[config.mk]
export PLATFORM = ihp-sg13g2
export DESIGN_NAME = ddr3_wr_arb
export DESIGN_NICKNAME = d
export VERILOG_FILES = /design/src/rtl/ddr3_arb_pkg.sv /design/src/rtl/rr_pick.sv /design/src/rtl/ddr3_wr_arb.sv
export SDC_FILE = /design/constraint.sdc
export NUM_CORES = 1
export LEC_CHECK = 0
export BUFFER_PORTS_ARGS = -buffer_cell sg13g2_buf_2
export CAP_MARGIN = 10
export CORE_ASPECT_RATIO = 1.4
export CORE_MARGIN = 22
export CORE_UTILIZATION = 40
export DETAILED_ROUTE_END_ITERATION = 12
export GPL_TIMING_DRIVEN = 1
export HOLD_SLACK_MARGIN = 0.03
export RECOVER_POWER = 50
export SLEW_MARGIN = 15
export SYNTH_ARGS = -nofsm -noshare
export SYNTH_HDL_FRONTEND = slang
export SYNTH_SLANG_ARGS = --single-unit
[constraint.sdc]
create_clock -name adc_clk -period 2.2 [get_ports adc_clk]
set_clock_uncertainty 0.15 [all_clocks]
set_input_delay 0.33 -clock adc_clk [delete_from_list [all_inputs] [get_ports adc_clk]]
set_output_delay 0.33 -clock adc_clk [all_outputs]
set_load 0.01 [all_outputs]
[src/rtl/ddr3_arb_pkg.sv]
// ----------------------------------------------------------------------------
// ddr3_arb_pkg
// Shared constants, the arbiter state type and a one-hot decode helper used
// by the DDR3 write-port arbiter (ddr3_wr_arb) and its round-robin picker.
// No ports.
// ----------------------------------------------------------------------------
package ddr3_arb_pkg;

    localparam int unsigned NUM_CHAN   = 5;
    localparam int unsigned WFM_CNT_W  = 24;
    localparam int unsigned CHAN_IDX_W = 3;

    typedef enum logic [2:0] {
        StIdle,
        StArb,
        StBurst,
        StHeader,
        StDone
    } arb_state_e;

    // Index of the set bit in a one-hot channel vector (0 when none set).
    function automatic logic [CHAN_IDX_W-1:0] onehot_idx(input logic [NUM_CHAN-1:0] oh);
        logic [CHAN_IDX_W-1:0] idx;
        idx = '0;
        for (int i = 0; i < NUM_CHAN; i++) begin
            if (oh[i]) idx = CHAN_IDX_W'(i);
        end
        return idx;
    endfunction

endpackage

[src/rtl/rr_pick.sv]
// ----------------------------------------------------------------------------
// rr_pick
// Combinational round-robin winner select. The search starts at the channel
// after i_last_gnt and wraps; the first requesting channel wins.
// Ports:
//   i_req       [NUM_CHAN-1:0]   per-channel request
//   i_last_gnt  [CHAN_IDX_W-1:0] index of the previously granted channel
//   o_gnt       [NUM_CHAN-1:0]   one-hot winner, zero when no request
// ----------------------------------------------------------------------------
module rr_pick
    import ddr3_arb_pkg::*;
(
    input  logic [NUM_CHAN-1:0]   i_req,
    input  logic [CHAN_IDX_W-1:0] i_last_gnt,
    output logic [NUM_CHAN-1:0]   o_gnt
);

    logic [CHAN_IDX_W-1:0] w_sh;
    logic [NUM_CHAN-1:0]   w_rot;
    logic [NUM_CHAN-1:0]   w_iso;
    logic [2*NUM_CHAN-1:0] w_back;

    // Rotate so the first candidate sits at bit 0, isolate the lowest set
    // bit, then rotate back to channel positions.
    always_comb begin
        w_sh   = i_last_gnt + CHAN_IDX_W'(1);
        w_rot  = NUM_CHAN'({i_req, i_req} >> w_sh);
        w_iso  = w_rot & (-w_rot);
        w_back = {{NUM_CHAN{1'b0}}, w_iso} << w_sh;
        o_gnt  = w_back[2*NUM_CHAN-1:NUM_CHAN] | w_back[NUM_CHAN-1:0];
    end

endmodule

[src/rtl/ddr3_wr_arb.sv]
// ----------------------------------------------------------------------------
// ddr3_wr_arb
// Arbitrates the shared DDR3 FIFO write port between five acquisition
// channels during a fill window, then requests the fill header and flags
// completion. Counts written waveforms and latches protocol errors.
// Ports:
//   adc_clk          acquisition clock (rising edge)
//   reset_clk_adc_n  asynchronous active-low reset
//   ddr3_wr_en       fill window; low aborts / ends the fill
//   cbuf_rd_en       low: no further waveforms will be requested this fill
//   ch_req[4:0]      per-channel waveform ready
//   ch_wr[4:0]       per-channel word strobe into the FIFO
//   ch_last[4:0]     per-channel last-word flag (qualified by ch_wr)
//   fifo_afull       FIFO almost full; blocks new grants only
//   hdr_done         header writer finished (pulse)
//   ch_gnt[4:0]      one-hot write-port grant
//   hdr_req          header request level
//   ddr3_wr_done     fill complete
//   wfm_cnt[23:0]    waveforms written this fill (saturating)
//   arb_err          sticky protocol error
// ----------------------------------------------------------------------------
module ddr3_wr_arb
    import ddr3_arb_pkg::*;
(
    input  logic                 adc_clk,
    input  logic                 reset_clk_adc_n,
    input  logic                 ddr3_wr_en,
    input  logic                 cbuf_rd_en,
    input  logic [NUM_CHAN-1:0]  ch_req,
    input  logic [NUM_CHAN-1:0]  ch_wr,
    input  logic [NUM_CHAN-1:0]  ch_last,
    input  logic                 fifo_afull,
    input  logic                 hdr_done,
    output logic [NUM_CHAN-1:0]  ch_gnt,
    output logic                 hdr_req,
    output logic                 ddr3_wr_done,
    output logic [WFM_CNT_W-1:0] wfm_cnt,
    output logic                 arb_err
);

    arb_state_e            r_state, w_state_d;
    logic [NUM_CHAN-1:0]   r_ch_gnt, w_ch_gnt_d;
    logic                  r_hdr_req, w_hdr_req_d;
    logic                  r_done, w_done_d;
    logic                  r_arb_err, w_arb_err_d;
    logic [WFM_CNT_W-1:0]  r_wfm_cnt, w_wfm_cnt_d;
    logic [CHAN_IDX_W-1:0] r_last_gnt, w_last_gnt_d;

    logic [NUM_CHAN-1:0]   w_pick;
    logic                  w_burst_end;
    logic                  w_stray_wr;
    logic                  w_stray_hdr;

    rr_pick u_rr_pick (
        .i_req      (ch_req),
        .i_last_gnt (r_last_gnt),
        .o_gnt      (w_pick)
    );

    // Only the granted channel's last word ends a burst; any strobe from a
    // non-granted channel (including a simultaneous ch_last) is an error.
    assign w_burst_end = |(ch_wr & ch_last & r_ch_gnt);
    assign w_stray_wr  = |(ch_wr & ~r_ch_gnt);
    assign w_stray_hdr = hdr_done && (r_state != StHeader);

    always_comb begin
        w_state_d    = r_state;
        w_ch_gnt_d   = r_ch_gnt;
        w_hdr_req_d  = r_hdr_req;
        w_done_d     = r_done;
        w_wfm_cnt_d  = r_wfm_cnt;
        w_last_gnt_d = r_last_gnt;
        w_arb_err_d  = r_arb_err | w_stray_wr | w_stray_hdr;

        if ((r_state != StIdle) && !ddr3_wr_en) begin
            // Fill window closed: leaving DONE is normal, anything else aborts.
            w_state_d   = StIdle;
            w_ch_gnt_d  = '0;
            w_hdr_req_d = 1'b0;
            w_done_d    = 1'b0;
            if (r_state != StDone) w_arb_err_d = 1'b1;
        end else begin
            case (r_state)
                StIdle: begin
                    w_ch_gnt_d  = '0;
                    w_hdr_req_d = 1'b0;
                    w_done_d    = 1'b0;
                    if (ddr3_wr_en) begin
                        w_state_d   = StArb;
                        w_wfm_cnt_d = '0;
                        w_arb_err_d = 1'b0;
                    end
                end
                StArb: begin
                    // Pending requests win over the header, even if blocked.
                    if ((ch_req != '0) && !fifo_afull) begin
                        w_state_d  = StBurst;
                        w_ch_gnt_d = w_pick;
                    end else if (!cbuf_rd_en && (ch_req == '0)) begin
                        w_state_d   = StHeader;
                        w_hdr_req_d = 1'b1;
                    end
                end
                StBurst: begin
                    if (w_burst_end) begin
                        w_state_d    = StArb;
                        w_ch_gnt_d   = '0;
                        w_last_gnt_d = onehot_idx(r_ch_gnt);
                        if (r_wfm_cnt != {WFM_CNT_W{1'b1}}) begin
                            w_wfm_cnt_d = r_wfm_cnt + WFM_CNT_W'(1);
                        end
                    end
                end
                StHeader: begin
                    if (hdr_done) begin
                        w_state_d   = StDone;
                        w_hdr_req_d = 1'b0;
                        w_done_d    = 1'b1;
                    end
                end
                StDone: begin
                    w_done_d = 1'b1;
                end
                default: begin
                    w_state_d   = StIdle;
                    w_ch_gnt_d  = '0;
                    w_hdr_req_d = 1'b0;
                    w_done_d    = 1'b0;
                end
            endcase
        end
    end

    always_ff @(posedge adc_clk or negedge reset_clk_adc_n) begin
        if (!reset_clk_adc_n) begin
            r_state    <= StIdle;
            r_ch_gnt   <= '0;
            r_hdr_req  <= 1'b0;
            r_done     <= 1'b0;
            r_wfm_cnt  <= '0;
            r_arb_err  <= 1'b0;
            r_last_gnt <= CHAN_IDX_W'(NUM_CHAN - 1);
        end else begin
            r_state    <= w_state_d;
            r_ch_gnt   <= w_ch_gnt_d;
            r_hdr_req  <= w_hdr_req_d;
            r_done     <= w_done_d;
            r_wfm_cnt  <= w_wfm_cnt_d;
            r_arb_err  <= w_arb_err_d;
            r_last_gnt <= w_last_gnt_d;
        end
    end

    assign ch_gnt       = r_ch_gnt;
    assign hdr_req      = r_hdr_req;
    assign ddr3_wr_done = r_done;
    assign wfm_cnt      = r_wfm_cnt;
    assign arb_err      = r_arb_err;

endmodule

Word level (Yosys, flattened, before mapping)
Cells that the tools add are included.

word-level totals
  register bits = 38
  output and inout bits = 32
  word-level logic and storage cells = 96

operators by class
  $add $sub $neg = 3
  equal/unequal tests = 21
  shift operators = 2
  mux-type cells = 31
  bitwise operators = 9
  reductions and logical operators = 23

operators with widths
  operator               number
  $mux 24                3
  $pmux 24 s2            1
  $mux 3                 9
  $add 24x1->24 const B  1
  $ne 24x24->1 const B   1
  $ne 3x3->1 const B     7
  $and 5x5->5            4
  $mux 5                 3
  $pmux 3 s5             1
  $pmux 5 s3             1
  $mux 1                 11
  $reduce_and 5->1       2
  $reduce_or 5->1        2
  $shl 5x3->10           1
  $shr 10x3->5           1
  $ne 2x2->1 const B     4
  $eq 3x2->1 const B     2
  $ne 2x1->1 const B     3
  $pmux 1 s3             2
  $reduce_and 3->1       2
  $reduce_or 2->1        3
  $logic_not 5->1        1
  $neg 5->5              1
  $not 5->5              1
  other kinds (16)       22

Logic depth before layout (Yosys ltp)
Gate-level depths: netlist (run 1).

  word-level depth = 9
  mapped depth = 9
  gate-level depth less buffers = 7

Modules after synthesis
From an unflattened synthesis (run 1), not the netlist that was laid out.

unflattened totals
  cell total of the unflattened synthesis = 401
  area, all modules = 5538.7 um^2

modules (own cells, without submodules)
  module       instances  cells each  area each (um^2)
  ddr3_wr_arb  1          295         4332.2
  rr_pick      1          106         1206.5

Least setup slack after synthesis (run 1)
No wires, ideal clock.

  kind = flip-flop to flip-flop
  start point = reg r_wfm_cnt[0] (netlist: wfm_cnt[0])
  end point = reg r_wfm_cnt[14] (netlist: wfm_cnt[14])
  arrival = 1545 ps
  data required time = 1933 ps
  setup slack = 388 ps
  stages on the path, launching flop included = 10
  buffers on the path = 2
  clock period less this slack = 1812 ps
  cell sequence = dfrbpq_1 -> and4_1 -> buf_2 -> nand4_1 -> nor4_2 -> nand2_1 -> o21ai_1 -> buf_2 -> a21o_1 -> a21o_1

between the ends
  longest elaborated chain between the ends = 4
  elaborated cells between the ends (all ways) = 7

RTL lines
  item                      line                RTL
  start: declaration        ddr3_wr_arb.sv:46   logic [WFM_CNT_W-1:0] r_wfm_cnt, w_wfm_cnt_d;
  start signal: assignment  ddr3_wr_arb.sv:148  r_wfm_cnt <= w_wfm_cnt_d;
  $add 24x1->24             ddr3_wr_arb.sv:110  w_wfm_cnt_d = r_wfm_cnt + WFM_CNT_W'(1);
  $mux 24                   ddr3_wr_arb.sv:109  if (r_wfm_cnt != {WFM_CNT_W{1'b1}}) begin
  $mux 24                   ddr3_wr_arb.sv:105  if (w_burst_end) begin
  $pmux 24 s2               ddr3_wr_arb.sv:83   case (r_state)

Parallel ways exist; a longest one is shown, timed or not. The select of a mux whose other input is x is not followed.
A chain may end at the register's enable or synchronous reset.

Worst setup path after layout (run 1)
  start point = reg r_wfm_cnt[0] (netlist: wfm_cnt[0])
  end point = reg r_wfm_cnt[2] (netlist: wfm_cnt[2])

Same word-level chain as after synthesis.

==> results.json, run 1 <==
{
  "fill_cells": 759,
  "yosysWarnings": 1,
  "slew_headroom": 0.880,
  "status": "completed",
  "drive_above_1_share": 0.108,
  "port_buffers": 52,
  "worstPathRequired_ns": 2.15,
  "synthTopCellsByArea": "dfrbpq_1 (38%), o21ai_1 (11%), nand3_1 (5.9%), nor2_1 (4.9%), nand2_1 (4.7%)",
  "tap_cells": 0,
  "wl_per_cell_um": 25.7,
  "grt_usage": 0.0628,
  "path_clk_slew_ns": 0.04,
  "rows": 34,
  "worstSetupEndpointType": "flip-flop",
  "fp.dieH_um": 175,
  "ys_types": 28,
  "cts_setup_buffers": 0,
  "slowest_delay_ns": 0.30,
  "ant_nets": 0,
  "cts_root_buf": "buf_4",
  "finalHoldViolCount": 0,
  "register_area_um2": 1860,
  "die_x_um": 138,
  "peakVddDrop_uv": 3720,
  "cts_buffer_depth": 2,
  "multiInputGateArea_um2": 2830,
  "worstSetupStartpointType": "flip-flop",
  "criticalPathCategory": "flip-flop to flip-flop",
  "p_leak_nw": 415,
  "routed_wirelength_um": 10900,
  "drt_iter0_drc": 184,
  "rsz0062_at_grt": "false",
  "syn_inst": 353,
  "grt_pass1_wl_um": 17300,
  "syn_area_per_cell_um2": 13.9,
  "max_slew.worst_pin.slew_ns": 0.301,
  "dpl.hpwl_um": 8690,
  "postCtsHoldBufs": 0,
  "timing.fmax_ghz": 0.505,
  "coreArea_um2": 12000,
  "vias": 2821,
  "cts_tree": "built",
  "numCtsBuffers": 9,
  "place_congestion": 0.554,
  "fin_total_pwr_mw": 1.61,
  "io_pins": 53,
  "cts_sinks": 38,
  "cap_violations": 0,
  "clk_latency_ns": 0.23,
  "place_area_um2": 5450,
  "crit_chain": "and4_1 > nand4_1 > nor4_2 > buf_1 > nand3_1 > nor2b_1 > buf_1 > nand2_1 > o21ai_1",
  "setup_violations": 0,
  "power.density_nw_per_um2": 290,
  "ys.flop_type": "dfrbpq_1",
  "grt_pass1_vias": 2705,
  "syn_nets": 374,
  "ys_ff_latch": 38,
  "cts_resized": 0,
  "min_path_type": "flip-flop to flip-flop",
  "cp_common_cell": "buf_1",
  "areaGrowthSynthToFinish_pct": 13.3,
  "drv_fanout": 0,
  "grt_overflow_total": 0,
  "cp_max_fo": 8,
  "h-tree-depth": 3,
  "viasPerCell": 6.62,
  "fin_util": 0.464,
  "yosysTopAreaCellShare": 0.380,
  "worstPathArrival_ns": 1.93,
  "min_period_ns": 1.98,
  "antenna_found_initial": 0,
  "nNetsFinal": 447,
  "synth.largest_area_cell": "dfrbpq_1",
  "drtPass1Iterations": 4,
  "slew_viol_final": 0,
  "syn_area_um2": 4900,
  "grt_max_degree": 9,
  "route.detailed.drc": 0,
  "final_area_um2": 5560,
  "cp_slowest_cell": "and4_1",
  "die_area_um2": 24100,
  "seq_area_frac_synth": 0.380,
  "finalCritPeriodShare": 0.900,
  "antenna_cells": 0,
  "initial_utilization": 0.410,
  "timing.setup.tns_ns": 0
}
worst max-delay path: cells and delay by family (launching register included):
kind	cells	cell delay, ns
flip-flops	1	0.25
AND/OR/NAND/NOR	6	1.04
AO/OA/AOI/OAI	1	0.07
buffers and inverters	2	0.35
state kept, by name, indices dropped and copies added (netlist names):
| register | flops |
|---|---|
| wfm_cnt | 24 |
| ch_gnt | 5 |
| ddr3_wr_done | 1 |
| hdr_req | 1 |
| arb_err | 1 |
| r_last_gnt | 3 |
| r_state | 3 |
routing by layer:
| metal | wire length, µm | vias to the layer above | part of all wire | global-route usage |
|---|---|---|---|---|
| Metal5 | 0 | - | 0 | 0 |
| Metal4 | 177 | 0 | 0.016 | 0 |
| Metal3 | 4710 | 42 | 0.43 | 0.0909 |
| Metal2 | 6060 | 1327 | 0.55 | 0.171 |
| Metal1 | - | 1452 | - | - |
path summary, 6_finish.rpt:
path	from	end	slack, ns	depth (start not counted)
min in group asynchronous	reset_clk_adc_n	wfm_cnt[23]	0.28	1
min	hdr_req	hdr_req	0.14	2
max reg2reg	wfm_cnt[0]	wfm_cnt[2]	0.22	9
max	wfm_cnt[0]	wfm_cnt[2]	0.22	9
min reg2reg	hdr_req	hdr_req	0.14	2
max in group asynchronous	reset_clk_adc_n	wfm_cnt[1]	1.13	3
report_power, final:
| group | switching [mW] | total, mW | internal, mW |
|---|---|---|---|
| clock | 0.164 | 0.317 | 0.153 |
| combinational | 0.182 | 0.313 | 0.131 |
| sequential | 0.0212 | 0.981 | 0.960 |
| total | 0.367 | 1.61 | 1.24 |
kinds of logic after synthesis:
family	share of synthesized area
AND/OR/NAND/NOR	0.297
AO/OA/AOI/OAI	0.205
flip-flops	0.380
buffers and inverters	0.0437
multiplexers	0.0684
XOR/XNOR	0.00592
cells in the final DEF (no fill, tap or decap):
cell type and count:
o21ai_1 59, buf_1 42, dfrbpq_1 38, buf_2 36, nor2_1 33, nand3_1 32, nand2_1 32, a21oi_1 20
inv_1 19, nor3_1 12, a22oi_1 11, a21o_1 10, nor2b_1 9, nand2b_1 9, and2_1 9, buf_4 9
mux2_1 8, nand4_1 6, and4_1 5, or2_1 5, mux4_1 5, nor4_1 3, a221oi_1 3, and3_1 3
nand3b_1 3, xnor2_1 2, nor4_2 1, or3_1 1, or4_1 1
cell type report:
class,instances,share of cell area
Multi-Input combinational cell,282,0.509
Clock inverter,2,0.00196
Sequential cell,38,0.335
Timing Repair Buffer,78,0.114
Clock buffer,9,0.0235
Inverter,17,0.0167
stage by stage:
stage / hold slack [ns] / cells / worst slack (ns)
floorplan: 0.137 / 353 / 0.388
global placement: 0.123 / 415 / 0.356
detailed placement: 0.131 / 415 / 0.251
CTS: 0.143 / 426 / 0.225
global route: 0.135 / 426 / 0.0895
finish: 0.135 / 426 / 0.220
cells in the mapped netlist, types with 5 or more instances:
master	number
and4_1	5
a22oi_1	11
and2_1	9
nor2_1	33
mux4_1	5
nand2b_1	9
nor3_1	12
dfrbpq_1	38
a21o_1	10
buf_1	13
nand4_1	6
nor2b_1	9
or2_1	5
nand3_1	32
inv_1	17
nand2_1	32
mux2_1	8
o21ai_1	59
a21oi_1	20
No activity file was read; power rests on OpenSTA's default activity.
==> inputs of run 2 (changes only) <==
--- a/config.mk
+++ b/config.mk
@@ -6,13 +6,14 @@
 export NUM_CORES = 1
 export LEC_CHECK = 0
 export BUFFER_PORTS_ARGS = -buffer_cell sg13g2_buf_2
-export CAP_MARGIN = 10
+export CAP_MARGIN = 20
 export CORE_ASPECT_RATIO = 1.4
 export CORE_MARGIN = 22
-export CORE_UTILIZATION = 40
+export CORE_UTILIZATION = 57
 export DETAILED_ROUTE_END_ITERATION = 12
 export GPL_TIMING_DRIVEN = 1
 export HOLD_SLACK_MARGIN = 0.03
+export PLACE_DENSITY = 0.82
 export RECOVER_POWER = 50
 export SLEW_MARGIN = 15
 export SYNTH_ARGS = -nofsm -noshare
==> run 2 against run 1 <==
Sequential share of layout area unchanged. Cell area did not move. Via count is 2.4% higher. Clock-buffer cell count did not move. Routed wire length fell by 1.9%. Critical path depth did not move. Global-route usage grew 1.7 points. Setup slack better by 0.038 ns. Cell count stayed put. Core utilization grew 21 points. Combinational power is 1% lower. Non-clock buffer count unchanged. Largest cell class unchanged.
==> results.json, run 2 (synthesis gave the netlist of run 1 again) <==
{
  "finalHoldViolCount": 0,
  "grt_max_degree": 9,
  "clk_latency_ns": 0.23,
  "cap_violations": 0,
  "worstPathArrival_ns": 1.89,
  "p_leak_nw": 188,
  "cts_buffer_depth": 2,
  "largest_register_ffs": 24,
  "grt_usage": 0.0796,
  "cts_tree": "built",
  "ant_nets": 0,
  "min_period_ns": 1.94,
  "cts_setup_buffers": 0,
  "drtPass1Iterations": 4,
  "timing.fmax_ghz": 0.515,
  "cp_max_fo": 8,
  "cts_resized": 0,
  "coreArea_um2": 8280,
  "cts_root_buf": "buf_4",
  "setup_violations": 0,
  "r2r.worst_path.cells": 9,
  "timing.setup.tns_ns": 0,
  "fp.dieH_um": 154,
  "io_pins": 53,
  "drive_above_1_share": 0.108,
  "die_area_um2": 18800,
  "worstSetupEndpointType": "flip-flop",
  "grt_pass1_wl_um": 16700,
  "worstSetupStartpointType": "flip-flop",
  "tap_cells": 0,
  "path_clk_slew_ns": 0.04,
  "antenna_cells": 0,
  "final_common_cell": "o21ai_1",
  "min_path_type": "flip-flop to flip-flop",
  "nNetsFinal": 447,
  "drt_iter0_drc": 221,
  "finalCritPeriodShare": 0.883,
  "ff2ff_setup_slack_ns": 0.26,
  "numCtsBuffers": 9,
  "fin_total_pwr_mw": 1.60,
  "wl_per_cell_um": 25.2,
  "place_congestion": 0.551,
  "worst_hold_slack_ns": 0.147,
  "status": "completed",
  "initial_utilization": 0.592,
  "slew_headroom": 0.888,
  "grt_overflow_total": 0,
  "cp-startpoint": "wfm_cnt[0]",
  "criticalPathCategory": "flip-flop to flip-flop",
  "postCtsHoldBufs": 0,
  "place_inst": 415,
  "max_slew.worst_pin.slew_ns": 0.281,
  "vias": 2888,
  "die_x_um": 122,
  "grt_pass1_vias": 2656,
  "rsz0062_at_grt": "false",
  "rows": 28,
  "peakVddDrop_uv": 2400,
  "areaGrowthSynthToFinish_pct": 13.3,
  "drv_fanout": 0,
  "slew_viol_final": 0,
  "viasPerCell": 6.78,
  "cts_sinks": 38,
  "dpl.hpwl_um": 8520,
  "rr_startpoint": "wfm_cnt[0]",
  "h-tree-depth": 3,
  "fin_util": 0.671,
  "mostFrequentLayoutCells": "o21ai_1 (59), buf_1 (42), dfrbpq_1 (38), buf_2 (36), nor2_1 (33)",
  "route.detailed.drc": 0,
  "port_buffers": 52,
  "antenna_found_initial": 0,
  "power.density_nw_per_um2": 288,
  "worstPathRequired_ns": 2.15,
  "cp-endpoint": "wfm_cnt[13]",
  "instances_no_fill": 426,
  "routed_wirelength_um": 10700,
  "timing.rr.end": "wfm_cnt[13]"
}
run 2: how the worst min path moves through the flow:
stage	end	cells after the start	start
after global routing	r_state[2]	2	ddr3_wr_en
after detailed placement	hdr_req	2	hdr_req
after global placement	hdr_req	2	hdr_req
after CTS	r_state[2]	2	ddr3_wr_en
final	hdr_req	2	hdr_req
after floorplan	hdr_req	2	hdr_req
run 2: layer usage:
layer / track usage / vias up / wire length [µm]
Metal2: 0.217 / 1309 / 5900
Metal1: - / 1453 / -
Metal3: 0.111 / 120 / 4320
Metal5: 0 / - / 21
Metal4: 0.00148 / 6 / 497
run 2: report_power, final:
part	total, mW	switching, mW	internal [mW]
Sequential	0.983	0.0228	0.960
Clock	0.310	0.157	0.153
Combinational	0.309	0.179	0.131
run 2: area by class of cell:
class / instances / area, µm²
Clock buffer: 9 / 131
Clock inverter: 2 / 10.9
Fill cell: 463 / 2730
Inverter: 17 / 92.5
Multi-Input combinational cell: 282 / 2830
Sequential cell: 38 / 1860
Timing Repair Buffer: 78 / 631
run 2: metrics by stage:
stage / setup slack, ns / area (µm²)
floorplan: 0.388 / 4900
global placement: 0.379 / 5450
detailed placement: 0.277 / 5450
CTS: 0.270 / 5590
global route: 0.0812 / 5560
finish: 0.258 / 5560
run 2: critical path, cell delays in order (launching register included):
cell,delay (ns)
dfrbpq_1,0.24
and4_1,0.27
nand4_1,0.20
nor4_2,0.19
buf_1,0.17
nand3_1,0.13
nor2b_1,0.15
buf_1,0.17
nand3_1,0.08
o21ai_1,0.07
==> inputs of run 3 (changes only) <==
--- a/config.mk
+++ b/config.mk
@@ -11,7 +11,7 @@
 export CORE_MARGIN = 22
 export CORE_UTILIZATION = 57
 export DETAILED_ROUTE_END_ITERATION = 12
-export GPL_TIMING_DRIVEN = 1
+export GPL_TIMING_DRIVEN = 0
 export HOLD_SLACK_MARGIN = 0.03
 export PLACE_DENSITY = 0.82
 export RECOVER_POWER = 50
==> run 3 against run 2 <==
Combinational power grew 6%. Cell area is 1.8% higher. Non-clock buffer count grew 12. Flip-flop and latch count unchanged. First-iteration DRC count increased by 32%. Power increased by 0.51%. Worst hold slack lost 0.013 ns. Die area is the same. Core utilization up 1.2 points. Largest power group unchanged. Register-to-register slack worse by 0.17 ns. Setup slack lost 0.17 ns. Sequential share of layout area fell by 0.60 points. Critical path type unchanged.
==> results.json, run 3 (synthesis gave the netlist of run 1 again) <==
{
  "status": "completed",
  "routed_wirelength_um": 11300,
  "fp.dieH_um": 154,
  "crit_chain": "and4_1 > buf_2 > nand4_1 > nor4_2 > buf_2 > nand2_1 > o21ai_1 > buf_2 > buf_1 > a21o_1 > a21o_1",
  "cts_tree": "built",
  "mostFrequentLayoutCells": "o21ai_1 (59), buf_1 (50), buf_2 (40), dfrbpq_1 (38)",
  "p_leak_nw": 185,
  "grt_pass1_vias": 2749,
  "cts_buffer_depth": 2,
  "grt_pass1_wl_um": 17700,
  "fin_util": 0.683,
  "tap_cells": 0,
  "grt_overflow_total": 0,
  "drive_above_1_share": 0.119,
  "wl_per_cell_um": 25.8,
  "worstPathArrival_ns": 2.07,
  "setup_violations": 0,
  "die_x_um": 122,
  "place_congestion": 0.551,
  "cp_max_fo": 8,
  "ant_nets": 0,
  "initial_utilization": 0.592,
  "port_buffers": 51,
  "path_clk_slew_ns": 0.04,
  "worstSetupEndpointType": "flip-flop",
  "cts_sinks": 38,
  "timing.fmax_ghz": 0.474,
  "io_pins": 53,
  "cap_violations": 0,
  "max_slew.worst_pin.slew_ns": 0.324,
  "clk_latency_ns": 0.22,
  "nNetsFinal": 459,
  "vias": 3012,
  "worstPathRequired_ns": 2.16,
  "grt_usage": 0.0844,
  "min_period_ns": 2.11,
  "cp_common_cell": "buf_2",
  "drv_fanout": 0,
  "power.density_nw_per_um2": 285,
  "finalHoldViolCount": 0,
  "final_common_cell": "o21ai_1",
  "ff2ff_setup_slack_ns": 0.09,
  "rsz0062_at_grt": "false",
  "antenna_found_initial": 0,
  "slew_viol_final": 0,
  "postCtsHoldBufs": 0,
  "route.detailed.drc": 0,
  "cts_root_buf": "buf_4",
  "min_path_type": "flip-flop to flip-flop",
  "die_area_um2": 18800,
  "fin_total_pwr_mw": 1.61,
  "dpl.hpwl_um": 8890,
  "drt_iter0_drc": 292,
  "rows": 28,
  "slowest_delay_ns": 0.25,
  "areaGrowthSynthToFinish_pct": 15.4,
  "viasPerCell": 6.88,
  "worstSetupStartpointType": "flip-flop",
  "criticalPathCategory": "flip-flop to flip-flop",
  "antenna_cells": 0,
  "coreArea_um2": 8280,
  "place_area_um2": 5520,
  "final_area_um2": 5660,
  "slew_headroom": 0.871,
  "drtPass1Iterations": 4,
  "peakVddDrop_uv": 2420,
  "numCtsBuffers": 9,
  "h-tree-depth": 3,
  "cp_slowest_cell": "dfrbpq_1",
  "grt_max_degree": 9,
  "finalCritPeriodShare": 0.958,
  "largest_register_ffs": 24
}
==> run 3: cell types whose count changed in the layout (fill, tap and decap cells not counted) <==
cell,before,now
nor2_1,33,32
nor2b_2,0,1
buf_1,42,50
nor2b_1,9,8
buf_2,36,40
nor2_2,0,1
==> run 3: timing repair <==
action | 4_1_cts | 5_1_grt
endpoints found under the setup margin | 16 | 8
setup buffers | 2 | 0
pin swaps | 1 | 0
gates resized for setup | 1 | 1
hold endpoints to repair | 0 | 0
==> run 3: layout make-up <==
type | count | area [µm²]
plain buffers | 16 | 122
inverters | 17 | 92.5
flip-flops and latches | 38 | 1860
fillers | 453 | 2620
clock inverters | 2 | 10.9
clock buffers | 9 | 131
multi-input cells | 282 | 2840
repair buffers | 74 | 604
==> run 3: routing by layer <==
layer | vias up | track usage | wire length (µm) | share of wire
Metal2 | 1383 | 0.232 | 5880 | 0.52
Metal5 | - | 0 | 0 | 0
Metal4 | 0 | 0.00124 | 812 | 0.072
Metal1 | 1472 | - | - | -
Metal3 | 157 | 0.117 | 4600 | 0.41
==> run 3: per-stage QoR <==
step	setup slack, ns	hold slack (ns)	TNS (ns)	std cells
after floorplan	0.388	0.137	0	353
after global routing	0.00127	0.139	0	438
after detailed placement	-0.0613	0.128	-0.438	425
after CTS	0.0984	0.141	0	438
final	0.0921	0.134	0	438
after global placement	0.0791	0.121	0	404
==> run 3: where the power goes <==
group	total, mW	switching (mW)	internal (mW)
registers	0.975	0.0148	0.961
logic	0.327	0.191	0.136
clock network	0.308	0.156	0.152
==> run 3: path summary, 6_finish.rpt <==
kind                            cells after the start     endpoint            start
worst min register to register                      2      hdr_req          hdr_req
worst max-delay path                               11  wfm_cnt[14]       wfm_cnt[0]
min in group asynchronous                           2   r_state[2]  reset_clk_adc_n
worst max register to register                     11  wfm_cnt[14]       wfm_cnt[0]
worst min-delay path                                2      hdr_req          hdr_req
max in group asynchronous                           3   wfm_cnt[3]  reset_clk_adc_n
==> run 3: worst max-delay path, delay by kind of cell (launching register included) <==
family | cells | cell delay [ns]
AO/OA/AOI/OAI | 3 | 0.39
flip-flops | 1 | 0.25
AND/OR/NAND/NOR | 4 | 0.64
buffers and inverters | 4 | 0.57
